File: config.mk
export PLATFORM = ihp-sg13g2
export DESIGN_NAME = lab3_serial_seq_detector_flat
export DESIGN_NICKNAME = d
export VERILOG_FILES = /design/src/rtl/lab3_serial_seq_detector_if.sv /design/src/rtl/lab3_serial_seq_detector.sv /design/src/flat_wrapper.sv
export SDC_FILE = /design/constraint.sdc
export NUM_CORES = 1
export LEC_CHECK = 0
export ABC_AREA = 1
export BUFFER_PORTS_ARGS = -buffer_cell sg13g2_buf_2
export CAP_MARGIN = 30
export CORE_UTILIZATION = 35
export DETAILED_ROUTE_END_ITERATION = 16
export GPL_TIMING_DRIVEN = 0
export PLACE_DENSITY = 0.65
export REMOVE_ABC_BUFFERS = 1
export SETUP_SLACK_MARGIN = 0.15
export SLEW_MARGIN = 10
export SYNTH_ARGS = -nofsm -noshare
export SYNTH_HDL_FRONTEND = slang
export SYNTH_SLANG_ARGS = --single-unit
File: constraint.sdc
create_clock -name clock -period 1.11 [get_ports clock]
set_clock_uncertainty 0.15 [all_clocks]
set_input_delay 0 -clock clock [delete_from_list [all_inputs] [get_ports clock]]
set_output_delay 0 -clock clock [all_outputs]
set_load 0.05 [all_outputs]
File: src/rtl/lab3_serial_seq_detector_if.sv
// Serial-bit detector bus: stream input, count clear, and registered detector status.
interface lab3_serial_seq_detector_if #(
  parameter int unsigned PAT_LEN = 4,
  parameter int unsigned CNT_W   = 8
);
  logic               bit_in;
  logic               bit_valid;
  logic               clear_cnt;
  logic               match;
  logic [CNT_W-1:0]   match_count;
  logic [PAT_LEN-1:0] history;
  logic               armed;

  modport master (
    output bit_in, bit_valid, clear_cnt,
    input  match, match_count, history, armed
  );

  modport slave (
    input  bit_in, bit_valid, clear_cnt,
    output match, match_count, history, armed
  );
endinterface

File: src/rtl/lab3_serial_seq_detector.sv
// Overlapping serial pattern detector fed by the falling-edge DFF's Q output.
// Emits a one-cycle match pulse and keeps a saturating match count.
module lab3_serial_seq_detector #(
  parameter int unsigned        PAT_LEN = 4,
  parameter logic [PAT_LEN-1:0] PATTERN = PAT_LEN'(4'b1101),
  parameter int unsigned        CNT_W   = 8
) (
  input logic                        clock,
  input logic                        reset,
  lab3_serial_seq_detector_if.slave  bus
);
  localparam int unsigned FILL_W = $clog2(PAT_LEN + 1);
  localparam logic [CNT_W-1:0] CNT_MAX = '1;

  typedef enum logic {FILL, ARMED} state_t;

  state_t             state;
  logic [FILL_W-1:0]  fill_cnt;
  logic [PAT_LEN-1:0] hist;
  logic [CNT_W-1:0]   cnt;
  logic               match_q;
  logic               armed_q;

  logic [PAT_LEN-1:0] hist_next;
  logic               last_fill;
  logic               hit;

  // The PAT_LEN-th accepted bit may itself complete the first match.
  assign hist_next = {hist[PAT_LEN-2:0], bus.bit_in};
  assign last_fill = (fill_cnt == FILL_W'(PAT_LEN - 1));
  assign hit       = bus.bit_valid && (hist_next == PATTERN) &&
                     ((state == ARMED) || last_fill);

  always_ff @(posedge clock) begin
    if (reset) begin
      state    <= FILL;
      fill_cnt <= '0;
      hist     <= '0;
      cnt      <= '0;
      match_q  <= 1'b0;
      armed_q  <= 1'b0;
    end else begin
      match_q <= hit;
      // A match on the same edge as a clear restarts the count at one.
      if (hit) begin
        if (bus.clear_cnt)     cnt <= CNT_W'(1);
        else if (cnt != CNT_MAX) cnt <= cnt + CNT_W'(1);
      end else if (bus.clear_cnt) begin
        cnt <= '0;
      end
      if (bus.bit_valid) begin
        hist <= hist_next;
        if (state == FILL) begin
          fill_cnt <= fill_cnt + FILL_W'(1);
          if (last_fill) begin
            state   <= ARMED;
            armed_q <= 1'b1;
          end
        end
      end
    end
  end

  assign bus.match       = match_q;
  assign bus.match_count = cnt;
  assign bus.history     = hist;
  assign bus.armed       = armed_q;
endmodule

File: src/flat_wrapper.sv
// flat-port wrapper written by rule: the top's interface ports become plain ports
module lab3_serial_seq_detector_flat 
#(
  parameter int unsigned        PAT_LEN = 4,
  parameter logic [PAT_LEN-1:0] PATTERN = PAT_LEN'(4'b1101),
  parameter int unsigned        CNT_W   = 8
)
  (clock, reset, bus_bit_in, bus_bit_valid, bus_clear_cnt, bus_match, bus_match_count, bus_history, bus_armed);
  lab3_serial_seq_detector_if #(.PAT_LEN(PAT_LEN), .CNT_W(CNT_W)) bus_i ();
  input logic clock;
  input logic reset;
  input wire logic [$bits(bus_i.bit_in)-1:0] bus_bit_in;
  input wire logic [$bits(bus_i.bit_valid)-1:0] bus_bit_valid;
  input wire logic [$bits(bus_i.clear_cnt)-1:0] bus_clear_cnt;
  output wire logic [$bits(bus_i.match)-1:0] bus_match;
  output wire logic [$bits(bus_i.match_count)-1:0] bus_match_count;
  output wire logic [$bits(bus_i.history)-1:0] bus_history;
  output wire logic [$bits(bus_i.armed)-1:0] bus_armed;
  assign bus_i.bit_in = bus_bit_in;
  assign bus_i.bit_valid = bus_bit_valid;
  assign bus_i.clear_cnt = bus_clear_cnt;
  assign bus_match = bus_i.match;
  assign bus_match_count = bus_i.match_count;
  assign bus_history = bus_i.history;
  assign bus_armed = bus_i.armed;
  lab3_serial_seq_detector #(.PAT_LEN(PAT_LEN), .PATTERN(PATTERN), .CNT_W(CNT_W)) u_core (.clock(clock), .reset(reset), .bus(bus_i));
endmodule
==> impl_results.rst, run 1 <==
.. list-table::
   :header-rows: 1

   * - Metric
     - Value
   * - Power Dens Cells
     - 561 nW/um^2
   * - Number of failing hold endpoints at the final stage
     - 8
   * - Clock Path Buffers
     - 2
   * - Fill cell count
     - 278
   * - Final nets
     - 169
   * - Leakage power
     - 0.136 uW
   * - YS warnings
     - 1
   * - Standard-cell row count
     - 17
   * - Kind of launch point of the worst setup path
     - input pin
   * - Detailed-route via count
     - 810
   * - Footprint of the flip-flops and latches
     - 893 um^2
   * - Commonest cells after routing, fill and taps aside
     - buf_2 (25), tiehi (18), a21oi_1 (15), buf_1 (15)
   * - Setup violators final
     - 6
   * - Instance count along the most critical hold path
     - 5
   * - Wire length of the first global-routing pass
     - 4740 um
   * - Slew Limit Headroom
     - 93.1%
   * - Leading post-synthesis cells by cell area
     - dfrbpq_1 (56%), a21oi_1 (9.2%), nand2_1 (6.9%), o21ai_1 (5.1%), nor2_1 (4.1%)
   * - Clock slew at reported path FFs
     - 0.06 ns
   * - Tap cells
     - 0
   * - Initial standard-cell utilization of the core
     - 37.0%
   * - Unique cell type count in the Yosys netlist
     - 19
   * - Clock period minus final worst setup slack
     - 1.13 ns
   * - Most common cell after layout, fill and taps aside
     - buf_2
   * - Total congestion overflow
     - 0
   * - Post-synthesis cell area
     - 1590 um^2
   * - Failing checks
     - negative hold slack, negative setup slack
   * - Die Area
     - 10500 um^2
   * - CTS Root Buffer Type
     - buf_2
   * - Part of the cycle the worst path needs
     - 102%
   * - Setup repair after global routing missed its margin
     - yes
   * - Post-route DRC
     - 0
   * - Worst path setup slack after routing
     - -0.0184 ns
   * - Initial antenna violation count
     - 0
   * - Kind of cell adding the most delay to the critical path
     - buffers and inverters
   * - Dominant cell type by area after synthesis
     - dfrbpq_1
   * - Vias in the first global route
     - 803
   * - Post-route cell area
     - 2190 um^2
   * - Placement-stage cell area
     - 1870 um^2
   * - H-tree Lvls
     - 2
   * - Gate count after technology mapping
     - 101
   * - Core occupancy in the finished layout
     - 51.0%
   * - Kind of critical path
     - in2reg
   * - Pins over their fanout limit
     - 0
   * - IO Pins
     - 19
   * - Width of the die
     - 102 um
   * - Antenna-violating nets left
     - 0
   * - Number of cells on the critical path
     - 7
   * - Slowest-stage cell, CP
     - dlygate4sd3_1
   * - Final RePlAce weighted congestion
     - 0.485
   * - First-iteration detailed-routing DRC count
     - 47
   * - Total instance count after detailed placement
     - 136
   * - Number of maximum-capacitance violations
     - 0
   * - Drt first pass iters
     - 4
   * - Post-Syn Area per Cell
     - 15.7 um^2
   * - Fraction of post-synthesis cell area in the top cell type by area
     - 55.6%
   * - Worst path required time
     - 1.03 ns
   * - Fraction of layout cells with a size suffix above 1
     - 31.7%
   * - Portion of the post-synthesis area used by sequential elements
     - 55.6%
   * - Status
     - finished, violations left
   * - Die Span Y
     - 102 um
   * - Transition time at the pin with the least slew margin
     - 0.173 ns
   * - CP Max Fanout
     - 7
   * - Pin count of the biggest net entering global routing
     - 9
   * - Category of the worst setup path capture point
     - flip-flop
   * - Total core area
     - 4290 um^2
   * - CTS tree
     - built
   * - Ant. Diodes
     - 0
   * - Number of flip-flops and latches in the synthesized netlist
     - 18
   * - Clock sink count
     - 18
   * - Max Transition Viols Final
     - 0
   * - Routed WL
     - 3000 um
   * - DP Wirelength
     - 2070 um
   * - Mean number of vias per cell
     - 4.94
   * - Area occupied by multi-input gates
     - 659 um^2
   * - Type of the tightest min-delay check
     - in2reg
   * - Growth of design area from synthesis to finish
     - 38.0%
   * - Setup tns final
     - -0.0719 ns
   * - Peak Freq
     - 886 MHz
   * - Number of cells traversed by the worst register-to-register path
     - 6
   * - Worst path buffer plus inverter count
     - 2
   * - Largest voltage drop on the vdd net
     - 5.55 mV
   * - Critical path, cell by cell
     - buf_2 -> dlygate4sd3_1 -> nor2b_1 -> nand4_1 -> nand2_2 -> nand2_1 -> a21oi_1
   * - Worst slack on hold paths
     - -0.0300 ns
   * - Largest stage delay on the critical path
     - 0.44 ns
   * - IO Port Bufs
     - 18
   * - Num CTS Buffers
     - 5
   * - Combined global-route utilization of all metal layers
     - 4.25%
   * - Number of non-filler instances in the completed layout
     - 164
   * - Clock insertion delay at the later pin of the skew report
     - 0.19 ns
   * - Post-detailed-route wirelength per cell
     - 18.3 um
   * - Arrival time at the worst endpoint
     - 1.05 ns
[where the power goes]
part,internal [uW],total [uW],switching [uW]
clock,95.0,242,147
sequential,892,898,6.48
combinational,31.6,88.2,56.6
[layout make-up]
class | count | area share [%]
Tie cell | 18 | 5.97
Clock buffer | 5 | 2.07
Multi-Input combinational cell | 68 | 30.1
Clock inverter | 2 | 0.498
Sequential cell | 18 | 40.8
Inverter | 13 | 3.57
Timing Repair Buffer | 40 | 17.0
[metal layers]
| layer | global-route usage [%] | wire (um) | up-vias |
|---|---|---|---|
| Metal1 | - | - | 452 |
| Metal4 | 0 | 43 | 0 |
| Metal3 | 6.61 | 1270 | 13 |
| Metal5 | 0 | 0 | - |
| Metal2 | 11.0 | 1690 | 345 |
[through the flow]
step / power [uW] / setup WS (ns)
final: 1230 / -0.0184
after global routing: 1270 / -0.113
after CTS: 1230 / -0.0382
after detailed placement: 978 / -0.102
after global placement: 975 / -0.0823
after floorplan: 952 / -0.159
[what timing repair did]
item                                    4_1_cts  5_1_grt
hold buffers                                  2        3
gates resized for setup                      13        5
pin swaps                                     7        4
setup buffers                                10        6
endpoints found under the setup margin        8       10
endpoints found under the hold margin        12        6
[worst register-to-register path, stage delays in order (launching register included)]
cell,delay (ns)
dfrbpq_2,0.20
nand3_1,0.12
nor3_2,0.12
nand4_1,0.13
nand2_2,0.13
nand2_1,0.08
a21oi_1,0.06
[state kept, by name (all words and copies together), names as in the netlist]
register / count
u_core.bus.match: 1
u_core.bus.match_count: 8
u_core.state: 1
u_core.bus.history: 4
u_core.fill_cnt: 3
u_core.bus.armed: 1
[synthesized netlist by cell type (all sizes together)]
library cell,count
o21ai,9
nand2,16
dfrbpq,18
xnor2,2
inv,13
nor2,11
nand4,1
nor3,4
nor2b,1
nand3,4
buf,1
a21oi,16
nand2b,3
tiehi,1
or2,1
[worst paths after layout]
path	startpoint	end	slack (ns)
max	bus_clear_cnt	u_core.bus.match_count[1]	-0.02
min	bus_bit_valid	u_core.fill_cnt[2]	-0.03
max reg2reg	u_core.bus.match_count[0]	u_core.bus.match_count[1]	0
min reg2reg	u_core.fill_cnt[0]	u_core.fill_cnt[0]	0.15
[cell families after synthesis]
kind of cell	share of synthesized area [%]
compound gates	14.3
other cells	0.458
buf+inv	5.15
xor+xnor	1.83
flops	55.6
simple gates	22.7
No activity file was read; power rests on OpenSTA's default activity.
==> inputs of run 2 (changes only) <==
--- a/config.mk
+++ b/config.mk
@@ -9,8 +9,10 @@
 export BUFFER_PORTS_ARGS = -buffer_cell sg13g2_buf_2
 export CAP_MARGIN = 30
+export CELL_PAD_IN_SITES_DETAIL_PLACEMENT = 1
+export CELL_PAD_IN_SITES_GLOBAL_PLACEMENT = 1
 export CORE_UTILIZATION = 35
 export DETAILED_ROUTE_END_ITERATION = 16
 export GPL_TIMING_DRIVEN = 0
-export PLACE_DENSITY = 0.65
+export PLACE_DENSITY = 0.78
 export REMOVE_ABC_BUFFERS = 1
 export SETUP_SLACK_MARGIN = 0.15
==> constraint.sdc (replaced) <==
create_clock -name clock -period 1.11 [get_ports clock]
set_clock_uncertainty 0.15 [all_clocks]
set_input_delay 0.111 -clock clock [delete_from_list [all_inputs] [get_ports clock]]
set_output_delay 0.111 -clock clock [all_outputs]
set_load 0.05 [all_outputs]
==> impl_results.rst, run 2 (same netlist as run 1, synthesis figures left out) <==
.. list-table::
   :header-rows: 1

   * - Metric
     - Value
   * - Largest voltage drop on the vdd net
     - 7.69 mV
   * - Tap cells
     - 0
   * - Num CTS Buffers
     - 5
   * - Category of the worst setup path capture point
     - flip-flop
   * - Standard-cell row count
     - 17
   * - Clock slew at reported path FFs
     - 0.06 ns
   * - Clock insertion delay at the later pin of the skew report
     - 0.19 ns
   * - Kind of critical path
     - reg2reg
   * - Total core area
     - 4290 um^2
   * - Wire length of the first global-routing pass
     - 4980 um
   * - Failing checks
     - negative setup slack
   * - Clock period minus final worst setup slack
     - 1.16 ns
   * - Detailed-route via count
     - 809
   * - Clock sink count
     - 18
   * - Final nets
     - 169
   * - Commonest cells after routing, fill and taps aside
     - buf_2 (24), tiehi (18), buf_1 (16), a21oi_1 (15), nand2_1 (13)
   * - First-iteration detailed-routing DRC count
     - 27
   * - CP Max Fanout
     - 7
   * - Part of the cycle the worst path needs
     - 104%
   * - Kind of launch point of the worst setup path
     - flip-flop
   * - Worst path required time
     - 1.04 ns
   * - Pins over their fanout limit
     - 0
   * - Growth of design area from synthesis to finish
     - 38.8%
   * - Post-detailed-route wirelength per cell
     - 18.9 um
   * - Final RePlAce weighted congestion
     - 0.476
   * - Critical path, cell by cell
     - inv_2 -> nor3_2 -> nor2_2 -> nor2_2 -> nor2_2 -> inv_2 -> nand2_2 -> buf_1 -> nand2_2 -> a21oi_2
   * - Vias in the first global route
     - 854
   * - Area occupied by multi-input gates
     - 659 um^2
   * - Slew Limit Headroom
     - 92.7%
   * - Antenna-violating nets left
     - 0
   * - IO Port Bufs
     - 18
   * - Post-placement setup slack
     - -0.122 ns
   * - Max Transition Viols Final
     - 0
   * - Fill cell count
     - 310
   * - Number of maximum-capacitance violations
     - 0
   * - IO Pins
     - 19
   * - Number of flip-flops in the largest register
     - 8
   * - Post-route DRC
     - 0
   * - CTS Root Buffer Type
     - buf_2
   * - Clock Path Buffers
     - 2
   * - Setup violators final
     - 2
   * - Initial standard-cell utilization of the core
     - 37.0%
   * - Footprint of the flip-flops and latches
     - 894 um^2
   * - Fraction of layout cells with a size suffix above 1
     - 32.9%
   * - Peak Freq
     - 866 MHz
   * - Worst path setup slack after routing
     - -0.0451 ns
   * - Ant. Diodes
     - 0
   * - Width of the die
     - 102 um
   * - Largest stage delay on the critical path
     - 0.19 ns
   * - Worst slack on hold paths
     - 0.00731 ns
   * - Total congestion overflow
     - 0
   * - Initial antenna violation count
     - 0
   * - Number of failing hold endpoints at the final stage
     - 0
   * - Status
     - finished, violations left
   * - CTS tree
     - built
   * - Routed WL
     - 3090 um
   * - Total instance count after detailed placement
     - 136
   * - Power Dens Cells
     - 557 nW/um^2
   * - H-tree Lvls
     - 2
   * - Pin count of the biggest net entering global routing
     - 9
   * - Most common cell after layout, fill and taps aside
     - buf_2
   * - Post-route cell area
     - 2200 um^2
   * - Number of non-filler instances in the completed layout
     - 164
   * - Slowest-stage cell, CP
     - dfrbpq_1
   * - Dominant cell type by count on the critical path
     - nor2_2
   * - Drt first pass iters
     - 4
   * - Transition time at the pin with the least slew margin
     - 0.182 ns
   * - Placement-stage cell area
     - 1870 um^2
   * - Die Area
     - 10500 um^2
   * - Type of the tightest min-delay check
     - in2reg
   * - Mean number of vias per cell
     - 4.93
   * - Die Span Y
     - 102 um
   * - DP Wirelength
     - 2100 um
   * - Leakage power
     - 0.124 uW
   * - Arrival time at the worst endpoint
     - 1.08 ns
   * - Setup repair after global routing missed its margin
     - yes
   * - Combined global-route utilization of all metal layers
     - 4.38%
run 2: power breakdown:
group / internal [uW] / total (uW) / switching (uW)
Clock: 94.9 / 238 / 143
Combinational: 30.3 / 87.0 / 56.7
Sequential: 893 / 900 / 7.10
run 2: repair_timing:
action,in CTS,in global routing
hold endpoints to repair,6,0
setup buffers,10,7
gates resized for setup,16,5
pin swaps,10,11
hold buffers,4,0
endpoints found under the setup margin,8,11
run 2: critical path: cells and delay by family (launching register included):
| kind | cells | cell delay, ns |
|---|---|---|
| AO/OA/AOI/OAI | 1 | 0.05 |
| buffers and inverters | 3 | 0.18 |
| flip-flops | 1 | 0.19 |
| AND/OR/NAND/NOR | 6 | 0.47 |
run 2: layout make-up:
class / instances / share of cell area (%)
inverters: 13 / 3.79
flip-flops and latches: 18 / 40.6
multi-input cells: 68 / 29.9
clock inverters: 2 / 0.495
clock buffers: 5 / 2.06
repair buffers: 40 / 17.1
tie cells: 18 / 5.94
run 2: metrics by stage:
| stage | util (%) | total power (uW) | TNS [ns] |
|---|---|---|---|
| after floorplan | - | 952 | -1.22 |
| after CTS | 49.7 | 1230 | -0.104 |
| after detailed placement | 43.7 | 978 | -0.827 |
| after global placement | 43.5 | 976 | -0.672 |
| after global routing | 51.3 | 1270 | -0.747 |
| final | 51.3 | 1220 | -0.0896 |
run 2: path summary, 6_finish.rpt:
check	start	endpoint	slack, ns	cells past startpoint
setup / recovery	u_core.fill_cnt[1]	u_core.bus.match_count[4]	-0.05	10
hold / removal	bus_bit_valid	u_core.bus.history[2]	0.007	3
setup reg to reg	u_core.fill_cnt[1]	u_core.bus.match_count[4]	-0.05	10
hold reg to reg	u_core.fill_cnt[0]	u_core.fill_cnt[0]	0.14	1
run 2: routing by layer:
| metal | wire length [um] | share of wire (%) | GRT usage, % |
|---|---|---|---|
| Metal4 | 39 | 1.3 | 0 |
| Metal5 | 0 | 0 | 0 |
| Metal3 | 1260 | 41 | 6.82 |
| Metal2 | 1800 | 58 | 11.3 |
==> inputs of run 3 (changes only) <==
RECOVER_POWER = 50   (was unset)
==> impl_results.rst, run 3 (same netlist as run 1, synthesis figures left out) <==
.. list-table::
   :header-rows: 1

   * - Metric
     - Value
   * - Most common cell after layout, fill and taps aside
     - buf_1
   * - Total congestion overflow
     - 0
   * - CTS Root Buffer Type
     - buf_2
   * - Arrival time at the worst endpoint
     - 1.08 ns
   * - Routed WL
     - 3090 um
   * - IO Port Bufs
     - 18
   * - Width of the die
     - 102 um
   * - Initial standard-cell utilization of the core
     - 37.0%
   * - Commonest cells after routing, fill and taps aside
     - buf_1 (23), tiehi (18), buf_2 (17), a21oi_1 (15), nand2_1 (13)
   * - Growth of design area from synthesis to finish
     - 37.9%
   * - DP Wirelength
     - 2100 um
   * - Dominant cell type by count on the critical path
     - nor2_2
   * - Final nets
     - 169
   * - Part of the cycle the worst path needs
     - 104%
   * - Antenna-violating nets left
     - 0
   * - Detailed-route via count
     - 804
   * - Clock Path Buffers
     - 2
   * - Power Dens Cells
     - 559 nW/um^2
   * - Total instance count after detailed placement
     - 136
   * - Die Span Y
     - 102 um
   * - Switching share of total power
     - 16.9%
   * - Number of non-filler instances in the completed layout
     - 164
   * - Slowest-stage cell, CP
     - dfrbpq_1
   * - Initial antenna violation count
     - 0
   * - Setup repair after global routing missed its margin
     - yes
   * - Vias in the first global route
     - 854
   * - P_int
     - 1020 uW
   * - Number of flip-flops in the largest register
     - 8
   * - Total core area
     - 4290 um^2
   * - Relative contribution of the clock network to total power
     - 19.5%
   * - Failing checks
     - negative setup slack
   * - Pin count of the biggest net entering global routing
     - 9
   * - Routed length on Metal2
     - 1800 um
   * - Standard-cell row count
     - 17
   * - Num CTS Buffers
     - 5
   * - Worst path required time
     - 1.04 ns
   * - Kind of critical path
     - reg2reg
   * - Metal4 layer wire length in the routed design
     - 26 um
   * - Mean number of vias per cell
     - 4.90
   * - Setup tns final
     - -0.0807 ns
   * - Number of maximum-capacitance violations
     - 0
   * - Largest voltage drop on the vdd net
     - 7.02 mV
   * - Slew Limit Headroom
     - 91.2%
   * - Post-detailed-route wirelength per cell
     - 18.8 um
   * - Number of failing hold endpoints at the final stage
     - 0
   * - Final RePlAce weighted congestion
     - 0.476
   * - Status
     - finished, violations left
   * - Leakage power
     - 0.124 uW
   * - Post-route DRC
     - 0
   * - Category of the worst setup path capture point
     - flip-flop
   * - Worst path setup slack after routing
     - -0.0415 ns
   * - First-iteration detailed-routing DRC count
     - 35
   * - IO Pins
     - 19
   * - Clock slew at reported path FFs
     - 0.06 ns
   * - Combined global-route utilization of all metal layers
     - 4.38%
   * - Clock period minus final worst setup slack
     - 1.15 ns
   * - Wire length of the first global-routing pass
     - 4980 um
   * - Transition time at the pin with the least slew margin
     - 0.220 ns
   * - Detail Route Metal3 WL
     - 1260 um
   * - Pins over their fanout limit
     - 0
   * - Critical path, cell by cell
     - inv_2 -> nor3_2 -> nor2_2 -> nor2_2 -> nor2_2 -> inv_2 -> nand2_2 -> buf_1 -> nand2_2 -> a21oi_2
   * - Clock insertion delay at the later pin of the skew report
     - 0.19 ns
   * - Reported net switching power
     - 207 uW
   * - CTS tree
     - built
   * - Kind of launch point of the worst setup path
     - flip-flop
   * - Drt first pass iters
     - 4
   * - Sequential share of power
     - 73.6%
   * - Ant. Diodes
     - 0
   * - Combinational group share of total power
     - 6.9%
   * - Max Transition Viols Final
     - 0
   * - Clock sink count
     - 18
   * - Die Area
     - 10500 um^2
   * - Type of the tightest min-delay check
     - in2reg
   * - H-tree Lvls
     - 2
   * - Setup violators final
     - 2
   * - Largest stage delay on the critical path
     - 0.19 ns
   * - CP Max Fanout
     - 7
   * - Slack of the worst reg-to-reg path
     - -0.04 ns
   * - Fraction of layout cells with a size suffix above 1
     - 28.0%
   * - Peak Freq
     - 868 MHz
   * - Tap cells
     - 0
-- run 3: path summary, 6_finish.rpt --
check	cells after the start	startpoint	endpoint
max	10	u_core.fill_cnt[1]	u_core.bus.match_count[4]
min	4	bus_clear_cnt	u_core.bus.match_count[7]
max reg2reg	10	u_core.fill_cnt[1]	u_core.bus.match_count[4]
min reg2reg	1	u_core.fill_cnt[0]	u_core.fill_cnt[0]
-- run 3: final cells by class --
cell class / instances / area, um^2
Sequential cell: 18 / 894
Multi-Input combinational cell: 68 / 659
Fill cell: 313 / 2100
Clock buffer: 5 / 45.4
Inverter: 13 / 81.6
Timing Repair Buffer: 40 / 365
Clock inverter: 2 / 10.9
Tie cell: 18 / 131
-- run 3: power groups by stage --
stage	clock [uW]	sequential [uW]	combinational (uW)
detailed placement	0	911	67.8
floorplan	0	924	28.6
finish	238	900	84.6
global route	276	899	95.4
global placement	0	910	65.9
CTS	249	899	81.1
-- run 3: metal layers --
metal,GRT usage (%),share of wire (%),vias up
Metal1,-,-,450
Metal3,6.82,41,4
Metal4,0,0.84,0
Metal2,11.3,58,350
Metal5,0,0,-
-- run 3: critical path, delay by kind of cell, from the launching register on --
| kind | cells | cell delay [ns] |
|---|---|---|
| buffers and inverters | 3 | 0.18 |
| AO/OA/AOI/OAI | 1 | 0.05 |
| flip-flops | 1 | 0.19 |
| AND/OR/NAND/NOR | 6 | 0.47 |
-- run 3: per-stage QoR --
stage / power [uW] / instance area, um^2 / util [%] / worst slack (ns) / hold WS (ns)
floorplan: 952 / 1700 / - / -0.159 / 0.0137
global placement: 976 / 1870 / 43.5 / -0.103 / 0.133
detailed placement: 978 / 1870 / 43.7 / -0.122 / 0.107
CTS: 1230 / 2130 / 49.7 / -0.0298 / 0.00291
global route: 1270 / 2190 / 51.0 / -0.132 / 0.0317
finish: 1220 / 2190 / 51.0 / -0.0415 / 0.0202
-- run 3: timing repair --
action                                  CTS  global route
endpoints found under the setup margin    8            11
resized for setup                        16             5
pin swaps                                10            11
setup buffers                            10             7
hold buffers                              4             0
gates cloned                              0             0
hold endpoints to repair                  6             0
